`config.mk`:
```
export PLATFORM = ihp-sg13g2
export DESIGN_NAME = ring_counter_param
export DESIGN_NICKNAME = d
export VERILOG_FILES = /design/src/rtl/ring_counter_pkg.sv /design/src/rtl/ring_counter_legal_chk.sv /design/src/rtl/ring_counter_param.sv
export SDC_FILE = /design/constraint.sdc
export NUM_CORES = 1
export LEC_CHECK = 0
export ABC_AREA = 0
export BUFFER_PORTS_ARGS = -buffer_cell sg13g2_buf_2
export CAP_MARGIN = 20
export CORE_AREA = 20 20 83 86
export DETAILED_ROUTE_END_ITERATION = 10
export DIE_AREA = 0 0 103 106
export GPL_TIMING_DRIVEN = 0
export PLACE_DENSITY = 0.48
export SYNTH_ARGS = -nofsm -noshare
export SYNTH_HDL_FRONTEND = slang
export SYNTH_HIERARCHICAL = 1
export SYNTH_SLANG_ARGS = --single-unit
```
`constraint.sdc`:
```
create_clock -name clk -period 1.77 [get_ports clk]
set_clock_uncertainty 0.05 [all_clocks]
set_input_delay 0.354 -clock clk [delete_from_list [all_inputs] [get_ports clk]]
set_output_delay 0.354 -clock clk [all_outputs]
set_load 0.005 [all_outputs]
```
`src/rtl/ring_counter_pkg.sv`:
```
// Shared types and helpers for the parametrised ring/Johnson counter.
// Mode and direction encodings are fixed so port-level bits map directly onto them.
package ring_counter_pkg;

    typedef enum logic {
        MODE_RING    = 1'b0,
        MODE_JOHNSON = 1'b1
    } mode_e;

    typedef enum logic {
        DIR_LEFT  = 1'b0,
        DIR_RIGHT = 1'b1
    } dir_e;

    localparam int unsigned MAX_WIDTH = 32;

    // Seed is returned at full width; callers truncate to their own WIDTH.
    function automatic logic [MAX_WIDTH-1:0] seed_fn(input int unsigned width, input mode_e mode);
        logic [MAX_WIDTH-1:0] s;
        s = '0;
        if (mode == MODE_RING) begin
            s = MAX_WIDTH'(1) << (width - 1);
        end
        return s;
    endfunction

endpackage

```
`src/rtl/ring_counter_legal_chk.sv`:
```
// Combinational legality check of a counter value for the given sequencing mode.
// Johnson-legal values are exactly 0..01..1 or 1..10..0 patterns (including all-0/all-1).
module ring_counter_legal_chk
    import ring_counter_pkg::*;
#(
    parameter int unsigned WIDTH = 4
) (
    input  logic [WIDTH-1:0] value,
    input  logic             mode,
    output logic             legal
);

    logic [WIDTH-1:0] inv_value;
    logic             low_run;
    logic             high_run;
    logic             one_hot;

    always_comb begin
        inv_value = ~value;
        // x & (x+1) clears the lowest run of ones; zero means x was a single low-anchored run.
        low_run   = ((value & (value + WIDTH'(1))) == '0);
        high_run  = ((inv_value & (inv_value + WIDTH'(1))) == '0);
        one_hot   = (value != '0) && ((value & (value - WIDTH'(1))) == '0);
        if (mode == MODE_JOHNSON) begin
            legal = low_run || high_run;
        end else begin
            legal = one_hot;
        end
    end

endmodule

```
`src/rtl/ring_counter_param.sv`:
```
// N-bit one-hot ring / Johnson sequencer with bidirectional shift, parallel load
// and self-correction of illegal states. All outputs are registered.
module ring_counter_param
    import ring_counter_pkg::*;
#(
    parameter int unsigned WIDTH = 4
) (
    input  logic             clk,
    input  logic             rst,
    input  logic             en,
    input  logic             mode,
    input  logic             dir,
    input  logic             load,
    input  logic [WIDTH-1:0] load_val,
    output logic [WIDTH-1:0] dout,
    output logic             wrap,
    output logic             err
);

    mode_e            mode_in;
    dir_e             dir_in;
    mode_e            mode_q;
    mode_e            mode_d;
    logic [WIDTH-1:0] dout_q;
    logic [WIDTH-1:0] dout_d;
    logic             wrap_q;
    logic             wrap_d;
    logic             err_q;
    logic             err_d;
    logic [WIDTH-1:0] seed_in;
    logic [WIDTH-1:0] seed_cur;
    logic [WIDTH-1:0] shifted;
    logic             legal;

    assign mode_in  = mode_e'(mode);
    assign dir_in   = dir_e'(dir);
    assign seed_in  = WIDTH'(seed_fn(WIDTH, mode_in));
    assign seed_cur = WIDTH'(seed_fn(WIDTH, mode_q));

    ring_counter_legal_chk #(
        .WIDTH(WIDTH)
    ) u_legal_chk (
        .value(dout_q),
        .mode (mode_q),
        .legal(legal)
    );

    always_comb begin
        shifted = dout_q;
        unique case ({mode_q, dir_in})
            {MODE_RING,    DIR_LEFT}:  shifted = {dout_q[WIDTH-2:0], dout_q[WIDTH-1]};
            {MODE_RING,    DIR_RIGHT}: shifted = {dout_q[0], dout_q[WIDTH-1:1]};
            {MODE_JOHNSON, DIR_LEFT}:  shifted = {dout_q[WIDTH-2:0], ~dout_q[WIDTH-1]};
            {MODE_JOHNSON, DIR_RIGHT}: shifted = {~dout_q[0], dout_q[WIDTH-1:1]};
            default:                   shifted = dout_q;
        endcase
    end

    // Priority below reset: load, mode change, illegal-state correction, shift, hold.
    always_comb begin
        dout_d = dout_q;
        mode_d = mode_q;
        wrap_d = 1'b0;
        err_d  = 1'b0;
        if (load) begin
            dout_d = load_val;
        end else if (mode_in != mode_q) begin
            mode_d = mode_in;
            dout_d = seed_in;
        end else if (!legal) begin
            dout_d = seed_cur;
            err_d  = 1'b1;
        end else if (en) begin
            dout_d = shifted;
            wrap_d = (shifted == seed_cur);
        end
    end

    always_ff @(posedge clk) begin
        if (rst) begin
            dout_q <= seed_in;
            mode_q <= mode_in;
            wrap_q <= 1'b0;
            err_q  <= 1'b0;
        end else begin
            dout_q <= dout_d;
            mode_q <= mode_d;
            wrap_q <= wrap_d;
            err_q  <= err_d;
        end
    end

    assign dout = dout_q;
    assign wrap = wrap_q;
    assign err  = err_q;

endmodule
```
# Yosys cells after proc, flatten, opt, wreduce, memory -nomap -nowiden
# Index checks and enable logic that the tools add are counted.
# word_totals
reg_bits	7
input_bits	10
output_inout_bits	6
# classes
addsub	3
n_eq_ne	7
muxes	13
bitwise	8
reduce_logical	11
# op_table
op	count
two-way mux 4 bit	7
case mux 4 bit (4 select lines)	1
AND 4 bit	3
zero test 4 bit	3
adder 4 x 1 -> 4 bit (second input constant)	2
two-way mux 1 bit	5
!= test 5 x 4 -> 1 bit (second input constant)	1
OR reduction 5 bit	1
== test 2 bit (second input constant)	2
== test 4 bit	1
inverter 1 bit	4
inverter 4 bit	1
nonzero test 4 bit	1
subtractor 4 x 1 -> 4 bit (second input constant)	1
OR reduction 3 bit	1
== test 2 x 1 -> 1 bit (second input constant)	1
zero test 2 bit	1
!= test 2 bit (second input constant)	1
AND reduction 2 bit	1
nonzero test 2 bit	1
logical AND 1 bit	1
logical OR 1 bit	1
!= test 1 bit	1

# Depth between registers and ports, before layout
# Gate-level depths: netlist of run 1.
# depth
depth_word	10
ltp_mapped	8
mapped_depth_nobuf	8

# Hierarchy
# The synthesis of run 1 kept the hierarchy.
# modules_own_cells
module	n_inst	cells_per_inst	area_each_um2	seq_area_each_um2
ring_counter_param	1	57	896.3	342.9
ring_counter_legal_chk	1	13	121.5	0.0

# Least setup slack after synthesis of run 1
# OpenSTA, ideal clock, no wires.
# synth_path
path_kind	reg-to-reg
start	reg dout_q[1] (netlist: dout[1])
end	reg dout_q[0] (netlist: dout[0])
arrival_time_ns	1.055
path_slack_ns	0.535
path_stages_with_launch	9
n_path_buf	0
period_less_slack_ns	1.235
cell_sequence	dfrbpq_1 nand2b_1 o21ai_1 or2_1 a22oi_1 inv_1 nor3_2 a221oi_1 nor3_1
# synth_via
elab_chain_len	10
# synth_lines
item	line_no	text
from (decl)	ring_counter_param.sv:24	logic [WIDTH-1:0] dout_q;
from (signal assigned)	ring_counter_param.sv:81	dout_q <= seed_in;
from (signal assigned)	ring_counter_param.sv:86	dout_q <= dout_d;
inverter 4 bit	ring_counter_legal_chk.sv:19	inv_value = ~value;
adder 4 x 1 -> 4 bit	ring_counter_legal_chk.sv:22	high_run = ((inv_value & (inv_value + WIDTH'(1))) == '0);
AND 4 bit	ring_counter_legal_chk.sv:22	
zero test 4 bit	ring_counter_legal_chk.sv:22	
logical OR 1 bit	ring_counter_legal_chk.sv:25	legal = low_run || high_run;
two-way mux 1 bit *	ring_counter_legal_chk.sv:24	if (mode == MODE_JOHNSON) begin
named net legal	ring_counter_param.sv:33	logic legal;
two-way mux 4 bit	ring_counter_param.sv:70	end else if (!legal) begin
two-way mux 4 bit	ring_counter_param.sv:67	end else if (mode_in != mode_q) begin
two-way mux 4 bit	ring_counter_param.sv:65	if (load) begin
two-way mux 4 bit	ring_counter_param.sv:80	if (rst) begin
# Mark *: on every way through the listed nets, which the timed path passes. The rest lies on a longest branch. The select of a mux whose other input is x is not followed.
# A chain may end at the register's enable or synchronous reset.

# Worst setup path after layout of run 1
# layout_path
start	reg dout_q[0] (netlist: dout[0])
end	reg dout_q[0] (netlist: dout[0])
# Same word-level chain as after synthesis.

==> flow_metrics.tcl, run 1 <==
set metrics [dict create \
    status "completed" \
    final_max_slew_viol_count 0 \
    grt_start_max_net_pins 9 \
    dieArea_um2 10900 \
    p_total_mw 0.404 \
    syn_to_final_growth_pct 23.5 \
    path_class "reg -> reg" \
    max_freq_mhz 655 \
    combinationalPowerShare_pct 24.1 \
    r2r_start "dout[0]" \
    antenna_cells 0 \
    syn_inst 70 \
    holdWs_ns 0.335 \
    reg2reg_to "dout[0]" \
    hold_viol 0 \
    worstPathRequired_ns 1.74 \
    drv_fanout 0 \
    maxCapViolCount 0 \
    cts_tree "done" \
    core-area_um2 3770 \
    boundaryPins 16 \
    nNetsFinal 110 \
    placed_area_um2 1220 \
    antenna_left 0 \
    synth.avg_cell_area_um2 14.5 \
    cts_buffer_depth 2 \
    drive_gt1_share_pct 23.2 \
    synth_seq_cells 7 \
    antenna_found_initial 0 \
    die_height_um 106 \
    htreeDepth 1 \
    postCtsHoldBufs 0 \
    ys_seq_area_share_pct 33.7 \
    grt_usage_pct 2.99 \
    start_util_pct 27.0 \
    peakVddDrop_uv 602 \
    fill_cells 261 \
    placed_cells 95 \
    synth-xor-area-share_pct 5.70 \
    row_count 16 \
    synth_cell_types 27 \
    final_area_um2 1260 \
    p_sw_mw 0.0964 \
    power.density_nw_per_um2 321 \
    r2r_cells 9 \
    hold_end "dout[1]" \
    hold_path_class "in -> reg" \
    reg2reg_slack_ns 0.24 \
    power.internal_mw 0.307 \
    syn_area_um2 1020 \
    nWellTaps 0 \
    fin_crit_sh_pct 86.3 \
    pwr-share-seq_pct 57.6 \
    dp_slack_ns 0.242 \
    p_leak_nw 162 \
    wl_per_cell_um 22.5 \
    synth_comb_area_leader "simple AND/OR/NAND/NOR gates" \
    final-setup-viol-count 0 \
    cts-resized-gates 0 \
    drt_iter0_drc 38 \
    crit_fanout 8 \
    worst_slack_ns 0.243 \
    clock_latency_ns 0.15 \
    fin_cells 99 \
    min_from "rst" \
    slew-limit-headroom_pct 88.0 \
    start_kind "flop" \
    drc 0 \
    hold_depth 2 \
    critical_path_arrival_ns 1.50 \
    grt_first_pass_wirelength_um 3450 \
    port_buffers 14 \
    fin_tns_setup_ns 0 \
    yosys.area_share.simple_pct 28.7 \
    num_vias 561 \
    cts_setup_buffers 0 \
    synth_mux_area_share_pct 3.74 \
    grt.overflow.total 0 \
    die_w_um 103 \
    place_congestion 0.491 \
    ys_warn_count 4 \
    drtPass1Iterations 4 \
    sw_frac_of_total_pct 23.9 \
    clk_pin_slew_ns 0.05 \
    grt_setup_unrepaired "no" \
    dp_hpwl_um 1790 \
    synth_compound_area_share_pct 18.9 \
    fin_util_pct 33.3 \
    postRouteWirelength_um 2230 \
    grt_pass1_vias 580 \
    p_clk_share_pct 18.3 \
    worstSetupEndpointType "flop" \
    worst_pin_slew_ns 0.301 \
    vias_per_cell 5.67 \
    cts_buffers 3 \
    post-route-min-period_ns 1.53 \
    clock_sinks 7 \
    root_buffer "buf_2" \
]
==> final cells by class <==
type	instances	area, µm²	share of cell area (%)
Multi-Input combinational cell	55	581	46.2
Sequential cell	7	343	27.3
Timing Repair Buffer	19	163	13.0
Buffer	2	59.9	4.76
Tie cell	7	50.8	4.04
Clock buffer	3	27.2	2.16
Inverter	5	27.2	2.16
Clock inverter	1	5.44	0.433
==> sequential cells by signal, indices dropped and copies added, names as in the netlist <==
name / count
dout: 4
mode_q: 1
err: 1
wrap: 1
==> cell families (layout without fill, tap and decap cells) <==
| logic type | after synthesis | in the layout |
|---|---|---|
| buf+inv | 7 | 30 |
| simple gates | 32 | 32 |
| compound gates | 17 | 17 |
| flops | 7 | 7 |
| mux | 2 | 2 |
| other cells | 1 | 7 |
| xor+xnor | 4 | 4 |
==> placed cells by master (no fill, tap or decap), drive strengths merged, types with 5 or more instances in the layout <==
| cell | instances |
|---|---|
| dfrbpq | 7 |
| inv | 6 |
| nand2b | 6 |
| nand2 | 5 |
| nor2 | 7 |
| a221oi | 6 |
| o21ai | 8 |
| buf | 24 |
| tiehi | 7 |
| nor3 | 5 |
==> cells in the mapped netlist <==
library cell	count	area, µm²
nand2_2	1	10.9
buf_16	1	45.4
nor3_1	4	36.3
nand3b_1	1	12.7
a22oi_1	1	10.8
a221oi_1	6	87.1
nor2b_1	1	9.07
tiehi	1	7.26
nand2b_1	6	54.4
o21ai_1	8	72.6
xor2_1	2	29.0
nor2_1	7	50.8
nor3_2	1	16.3
buf_4	1	14.5
xnor2_1	2	29.0
a21o_1	1	12.7
mux2_1	1	18.1
dfrbpq_1	7	343
inv_1	5	27.2
or2_1	1	9.07
mux2_2	1	20.0
nand2_1	4	29.0
nor4_1	2	21.8
nand3_1	2	18.1
and3_2	1	12.7
nand4_1	1	10.9
a21oi_1	1	9.07
==> critical path: stages, from the launching register on <==
cell and delay, ns:
dfrbpq_1 0.21, buf_1 0.20, nand2_2 0.08, o21ai_1 0.04
a221oi_1 0.10, a22oi_1 0.28, inv_1 0.09, nor3_2 0.14
a221oi_1 0.10, nor3_1 0.11
==> power by group through the flow <==
| stage | sequential (mW) | clock, mW | combinational, mW |
|---|---|---|---|
| finish | 0.233 | 0.0740 | 0.0972 |
| global route | 0.234 | 0.0812 | 0.108 |
| CTS | 0.233 | 0.0749 | 0.0975 |
| detailed placement | 0.236 | 0 | 0.0974 |
| global placement | 0.242 | 0 | 0.0870 |
| floorplan | 0.238 | 0 | 0.0613 |
==> per-layer routing <==
| metal | global-route usage (%) | share of wire (%) | routed length [µm] | vias to the layer above |
|---|---|---|---|---|
| Metal5 | 0 | 0 | 0 | - |
| Metal4 | 0 | 1.2 | 27 | 0 |
| Metal3 | 4.90 | 45 | 1010 | 6 |
| Metal2 | 7.40 | 53 | 1190 | 246 |
| Metal1 | - | - | - | 309 |
==> how the worst max path moves through the flow <==
stage	depth (start not counted)	from	slack [ns]	endpoint
6_report	9	dout[0]	0.24	dout[0]
5_1_grt	9	dout[1]	0.05	dout[1]
3_5_place_dp	9	dout[1]	0.24	dout[0]
2_1_floorplan	8	dout[1]	0.53	dout[0]
3_3_place_gp	8	dout[0]	0.32	dout[1]
4_1_cts	9	dout[1]	0.22	dout[0]
Note: power is estimated with default switching activity, not from simulation.
==> run 2, diff against run 1 <==
--- a/config.mk
+++ b/config.mk
@@ -12,7 +12,7 @@
 export DETAILED_ROUTE_END_ITERATION = 10
 export DIE_AREA = 0 0 103 106
 export GPL_TIMING_DRIVEN = 0
-export PLACE_DENSITY = 0.48
+export PLACE_DENSITY = 0.5
 export SYNTH_ARGS = -nofsm -noshare
 export SYNTH_HDL_FRONTEND = slang
 export SYNTH_HIERARCHICAL = 1
==> constraint.sdc (replaced) <==
create_clock -name clk -period 1.4 [get_ports clk]
set_clock_uncertainty 0.05 [all_clocks]
set_input_delay 0.28 -clock clk [delete_from_list [all_inputs] [get_ports clk]]
set_output_delay 0.28 -clock clk [all_outputs]
set_load 0.005 [all_outputs]
==> flow_metrics.tcl, run 2 (synthesis gave the netlist of run 1 again) <==
set metrics [dict create \
    die_height_um 106 \
    status "completed" \
    clk_pin_slew_ns 0.05 \
    slew-limit-headroom_pct 92.1 \
    dp_hpwl_um 1770 \
    hold_viol 0 \
    grt_first_pass_wirelength_um 3680 \
    drc 0 \
    start_util_pct 27.0 \
    dieArea_um2 10900 \
    fin_util_pct 36.1 \
    postCtsHoldBufs 0 \
    drt_iter0_drc 46 \
    place_congestion 0.491 \
    port_buffers 14 \
    grt_pass1_vias 595 \
    die_w_um 103 \
    hold_depth 3 \
    clock_latency_ns 0.15 \
    p_total_mw 0.540 \
    fin_cells 104 \
    final_max_slew_viol_count 0 \
    antenna_left 0 \
    grt_start_max_net_pins 9 \
    power.density_nw_per_um2 397 \
    nWellTaps 0 \
    root_buffer "buf_2" \
    crit_fanout 8 \
    p_leak_nw 156 \
    vias_per_cell 5.60 \
    drv_fanout 0 \
    max_freq_mhz 770 \
    layout_commonest_cell "buf_2" \
    path_class "reg -> reg" \
    postRouteWirelength_um 2340 \
    cts_tree "done" \
    r2r_cells 10 \
    maxCapViolCount 0 \
    final-setup-viol-count 0 \
    final_area_um2 1360 \
    critical_path_arrival_ns 1.27 \
    num_vias 582 \
    worstPathRequired_ns 1.37 \
    hold_path_class "in -> reg" \
    drtPass1Iterations 4 \
    nNetsFinal 115 \
    antenna_cells 0 \
    post-route-min-period_ns 1.30 \
    htreeDepth 1 \
    clock_sinks 7 \
    grt_usage_pct 3.16 \
    boundaryPins 16 \
    core-area_um2 3770 \
    grt.overflow.total 0 \
    wl_per_cell_um 22.5 \
    reg2reg_slack_ns 0.10 \
    cts_buffer_depth 2 \
    largest_reg_flops 4 \
    worst_pin_slew_ns 0.197 \
    syn_to_final_growth_pct 33.7 \
    placed_area_um2 1220 \
    peakVddDrop_uv 3170 \
    placed_cells 95 \
    cts_buffers 3 \
    layout_common_cells "buf_2 (19), o21ai_1 (8), nor2_1 (7), tiehi (7)" \
    fin_crit_sh_pct 92.8 \
    drive_gt1_share_pct 31.7 \
    start_kind "flop" \
    worstSetupEndpointType "flop" \
    antenna_found_initial 0 \
    row_count 16 \
]
==> run 2: worst paths after layout <==
check             startpoint       to
hold / removal            en     wrap
hold reg to reg      dout[2]  dout[2]
setup / recovery     dout[0]  dout[1]
setup reg to reg     dout[0]  dout[1]
==> run 2: cell type report <==
| class | count | area, µm² |
|---|---|---|
| sequential | 7 | 348 |
| inverter | 5 | 27.2 |
| tie | 7 | 50.8 |
| multi-input combinational | 55 | 590 |
| timing repair buffer | 24 | 252 |
| buffer | 2 | 59.9 |
| clock buffer | 3 | 27.2 |
| clock inverter | 1 | 5.44 |
| fill | 260 | 2410 |
==> run 2: repair_timing <==
| action | in CTS | in global routing |
|---|---|---|
| pin swaps | 1 | 6 |
| setup endpoints to repair | 5 | 5 |
| resized for setup | 2 | 12 |
| setup buffers | 3 | 2 |
| cloned | 0 | 0 |
==> run 2: report_power, final <==
part / total [mW] / switching, mW / internal, mW
Combinational: 0.148 / 0.0696 / 0.0785
Sequential: 0.297 / 0.0105 / 0.286
Clock: 0.0953 / 0.0506 / 0.0446
==> run 2: per-layer routing <==
metal	wire length [µm]	track usage [%]
Metal5	0	0
Metal4	21	0
Metal3	1080	5.37
Metal2	1240	7.59
==> run 2: worst max-delay path, cell delays in order (launching register included) <==
cell	delay (ns)
dfrbpq_2	0.20
buf_8	0.09
nand2b_1	0.08
o21ai_1	0.08
nand2b_1	0.07
a22oi_1	0.10
buf_2	0.13
inv_1	0.05
nor3_2	0.12
a221oi_1	0.10
nor3_1	0.11
==> run 2: through the flow <==
step / worst slack (ns) / setup TNS (ns) / hold WS (ns)
finish: 0.101 / 0 / 0.251
global route: -0.00439 / -0.00439 / 0.240
CTS: 0.0206 / 0 / 0.251
detailed placement: -0.155 / -0.630 / 0.383
global placement: -0.0317 / -0.0822 / 0.353
floorplan: 0.165 / 0 / 0.289
==> run 3, diff against run 2 <==
==> constraint.sdc (replaced) <==
create_clock -name clk -period 1.4 [get_ports clk]
set_clock_uncertainty 0.05 [all_clocks]
set_input_delay 0.28 -clock clk [delete_from_list [all_inputs] [get_ports clk]]
set_output_delay 0.28 -clock clk [all_outputs]
set_load 0.05 [all_outputs]
==> flow_metrics.tcl, run 3 (synthesis gave the netlist of run 1 again) <==
set metrics [dict create \
    root_buffer "buf_2" \
    grt_pass1_vias 556 \
    cts_buffer_depth 2 \
    critical_path_arrival_ns 1.28 \
    reg2reg_to "dout[3]" \
    maxCapViolCount 0 \
    dp_hpwl_um 1740 \
    p_clk_share_pct 16.8 \
    layout_common_cells "buf_2 (17), o21ai_1 (8), nor2_1 (7), tiehi (7)" \
    worst_pin_slew_ns 0.182 \
    antenna_cells 0 \
    grt_first_pass_wirelength_um 3560 \
    wl_per_cell_um 22.4 \
    routed-wl-metal3_um 1080 \
    fin_cells 103 \
    grt.overflow.total 0 \
    dieArea_um2 10900 \
    antenna_left 0 \
    port_buffers 14 \
    final_max_slew_viol_count 0 \
    drt_iter0_drc 38 \
    hold_path_class "in -> reg" \
    clock_sinks 7 \
    die_w_um 103 \
    placed_cells 95 \
    drv_fanout 0 \
    reg2reg_slack_ns 0.10 \
    start_util_pct 27.0 \
    fin_util_pct 35.9 \
    p_total_mw 0.558 \
    wl_metal4_um 8 \
    status "completed" \
    metal2_length_um 1230 \
    worstPathRequired_ns 1.38 \
    clk_pin_slew_ns 0.06 \
    drtPass1Iterations 4 \
    cts_tree "done" \
    sw_frac_of_total_pct 26.0 \
    power.density_nw_per_um2 413 \
    boundaryPins 16 \
    post-route-min-period_ns 1.30 \
    final-setup-viol-count 0 \
    combinationalPowerShare_pct 30.0 \
    postCtsHoldBufs 0 \
    crit_fanout 8 \
    postRouteWirelength_um 2310 \
    crit_start "dout[0]" \
    cp-endpoint "dout[3]" \
    peakVddDrop_uv 1120 \
    pwr-share-seq_pct 53.2 \
    drive_gt1_share_pct 31.1 \
    path_class "reg -> reg" \
    grt_start_max_net_pins 9 \
    nNetsFinal 114 \
    fin_tns_setup_ns 0 \
    syn_to_final_growth_pct 33.0 \
    r2r_cells 10 \
    power.internal_mw 0.413 \
    layout_commonest_cell "buf_2" \
    start_kind "flop" \
    max_freq_mhz 770 \
    antenna_found_initial 0 \
    vias_per_cell 5.55 \
    holdWs_ns 0.255 \
    nWellTaps 0 \
    r2r_start "dout[0]" \
    worstSetupEndpointType "flop" \
    clock_latency_ns 0.15 \
    place_congestion 0.484 \
    num_vias 572 \
    die_height_um 106 \
    cts_buffers 3 \
    drc 0 \
    row_count 16 \
    largest_reg_flops 4 \
    slew-limit-headroom_pct 92.8 \
    p_sw_mw 0.145 \
    p_leak_nw 156 \
    fin_crit_sh_pct 92.8 \
    htreeDepth 1 \
    hold_viol 0 \
    core-area_um2 3770 \
    grt_usage_pct 3.11 \
]
## run 3: repair_timing
item                                    CTS  global route
endpoints found under the setup margin    5             4
pin swaps                                 1             8
gates resized for setup                   3             9
setup buffers                             2             2
## run 3: metal layers
layer / up-vias / share of wire [%] / global-route usage, %
Metal5: - / 0 / 0
Metal4: 0 / 0.35 / 0
Metal3: 4 / 47 / 5.23
Metal2: 252 / 53 / 7.54
Metal1: 316 / - / -
## run 3: area by class of cell
cell class	instances	area (µm²)
Multi-Input combinational cell	55	584
Sequential cell	7	348
Tie cell	7	50.8
Timing Repair Buffer	23	249
Inverter	5	29.0
Fill cell	259	2420
Buffer	2	59.9
Clock inverter	1	5.44
Clock buffer	3	27.2
## run 3: how the worst min path moves through the flow
stage / to / depth (start not counted) / slack, ns / startpoint
final: dout[2] / 2 / 0.25 / rst
after global routing: wrap / 3 / 0.25 / en
after CTS: dout[2] / 2 / 0.25 / rst
after detailed placement: dout[1] / 2 / 0.27 / dout[1]
after global placement: dout[1] / 2 / 0.32 / dout[1]
after floorplan: dout[0] / 1 / 0.29 / rst
## run 3: worst max-delay path: stages, from the launching register on
cell,delay (ns)
dfrbpq_2,0.20
buf_8,0.09
nand2b_1,0.08
o21ai_1,0.10
nand2b_1,0.07
a22oi_1,0.12
buf_8,0.12
buf_1,0.08
a21oi_1,0.06
a221oi_1,0.12
o21ai_1,0.09
## run 3: stage by stage
step           instance area (µm²)  setup WS, ns
2_1_floorplan                 1060        0.0290
3_3_place_gp                  1190       -0.0231
3_5_place_dp                  1230        -0.108
4_1_cts                       1300        0.0291
5_1_grt                       1350      -0.00177
6_report                      1350         0.101
## run 3: power by group through the flow
stage	Sequential (mW)	Combinational (mW)	Clock (mW)
2_1_floorplan	0.319	0.0778	0
3_3_place_gp	0.306	0.128	0
3_5_place_dp	0.299	0.140	0
4_1_cts	0.295	0.157	0.0955
5_1_grt	0.298	0.182	0.105
6_report	0.297	0.168	0.0939
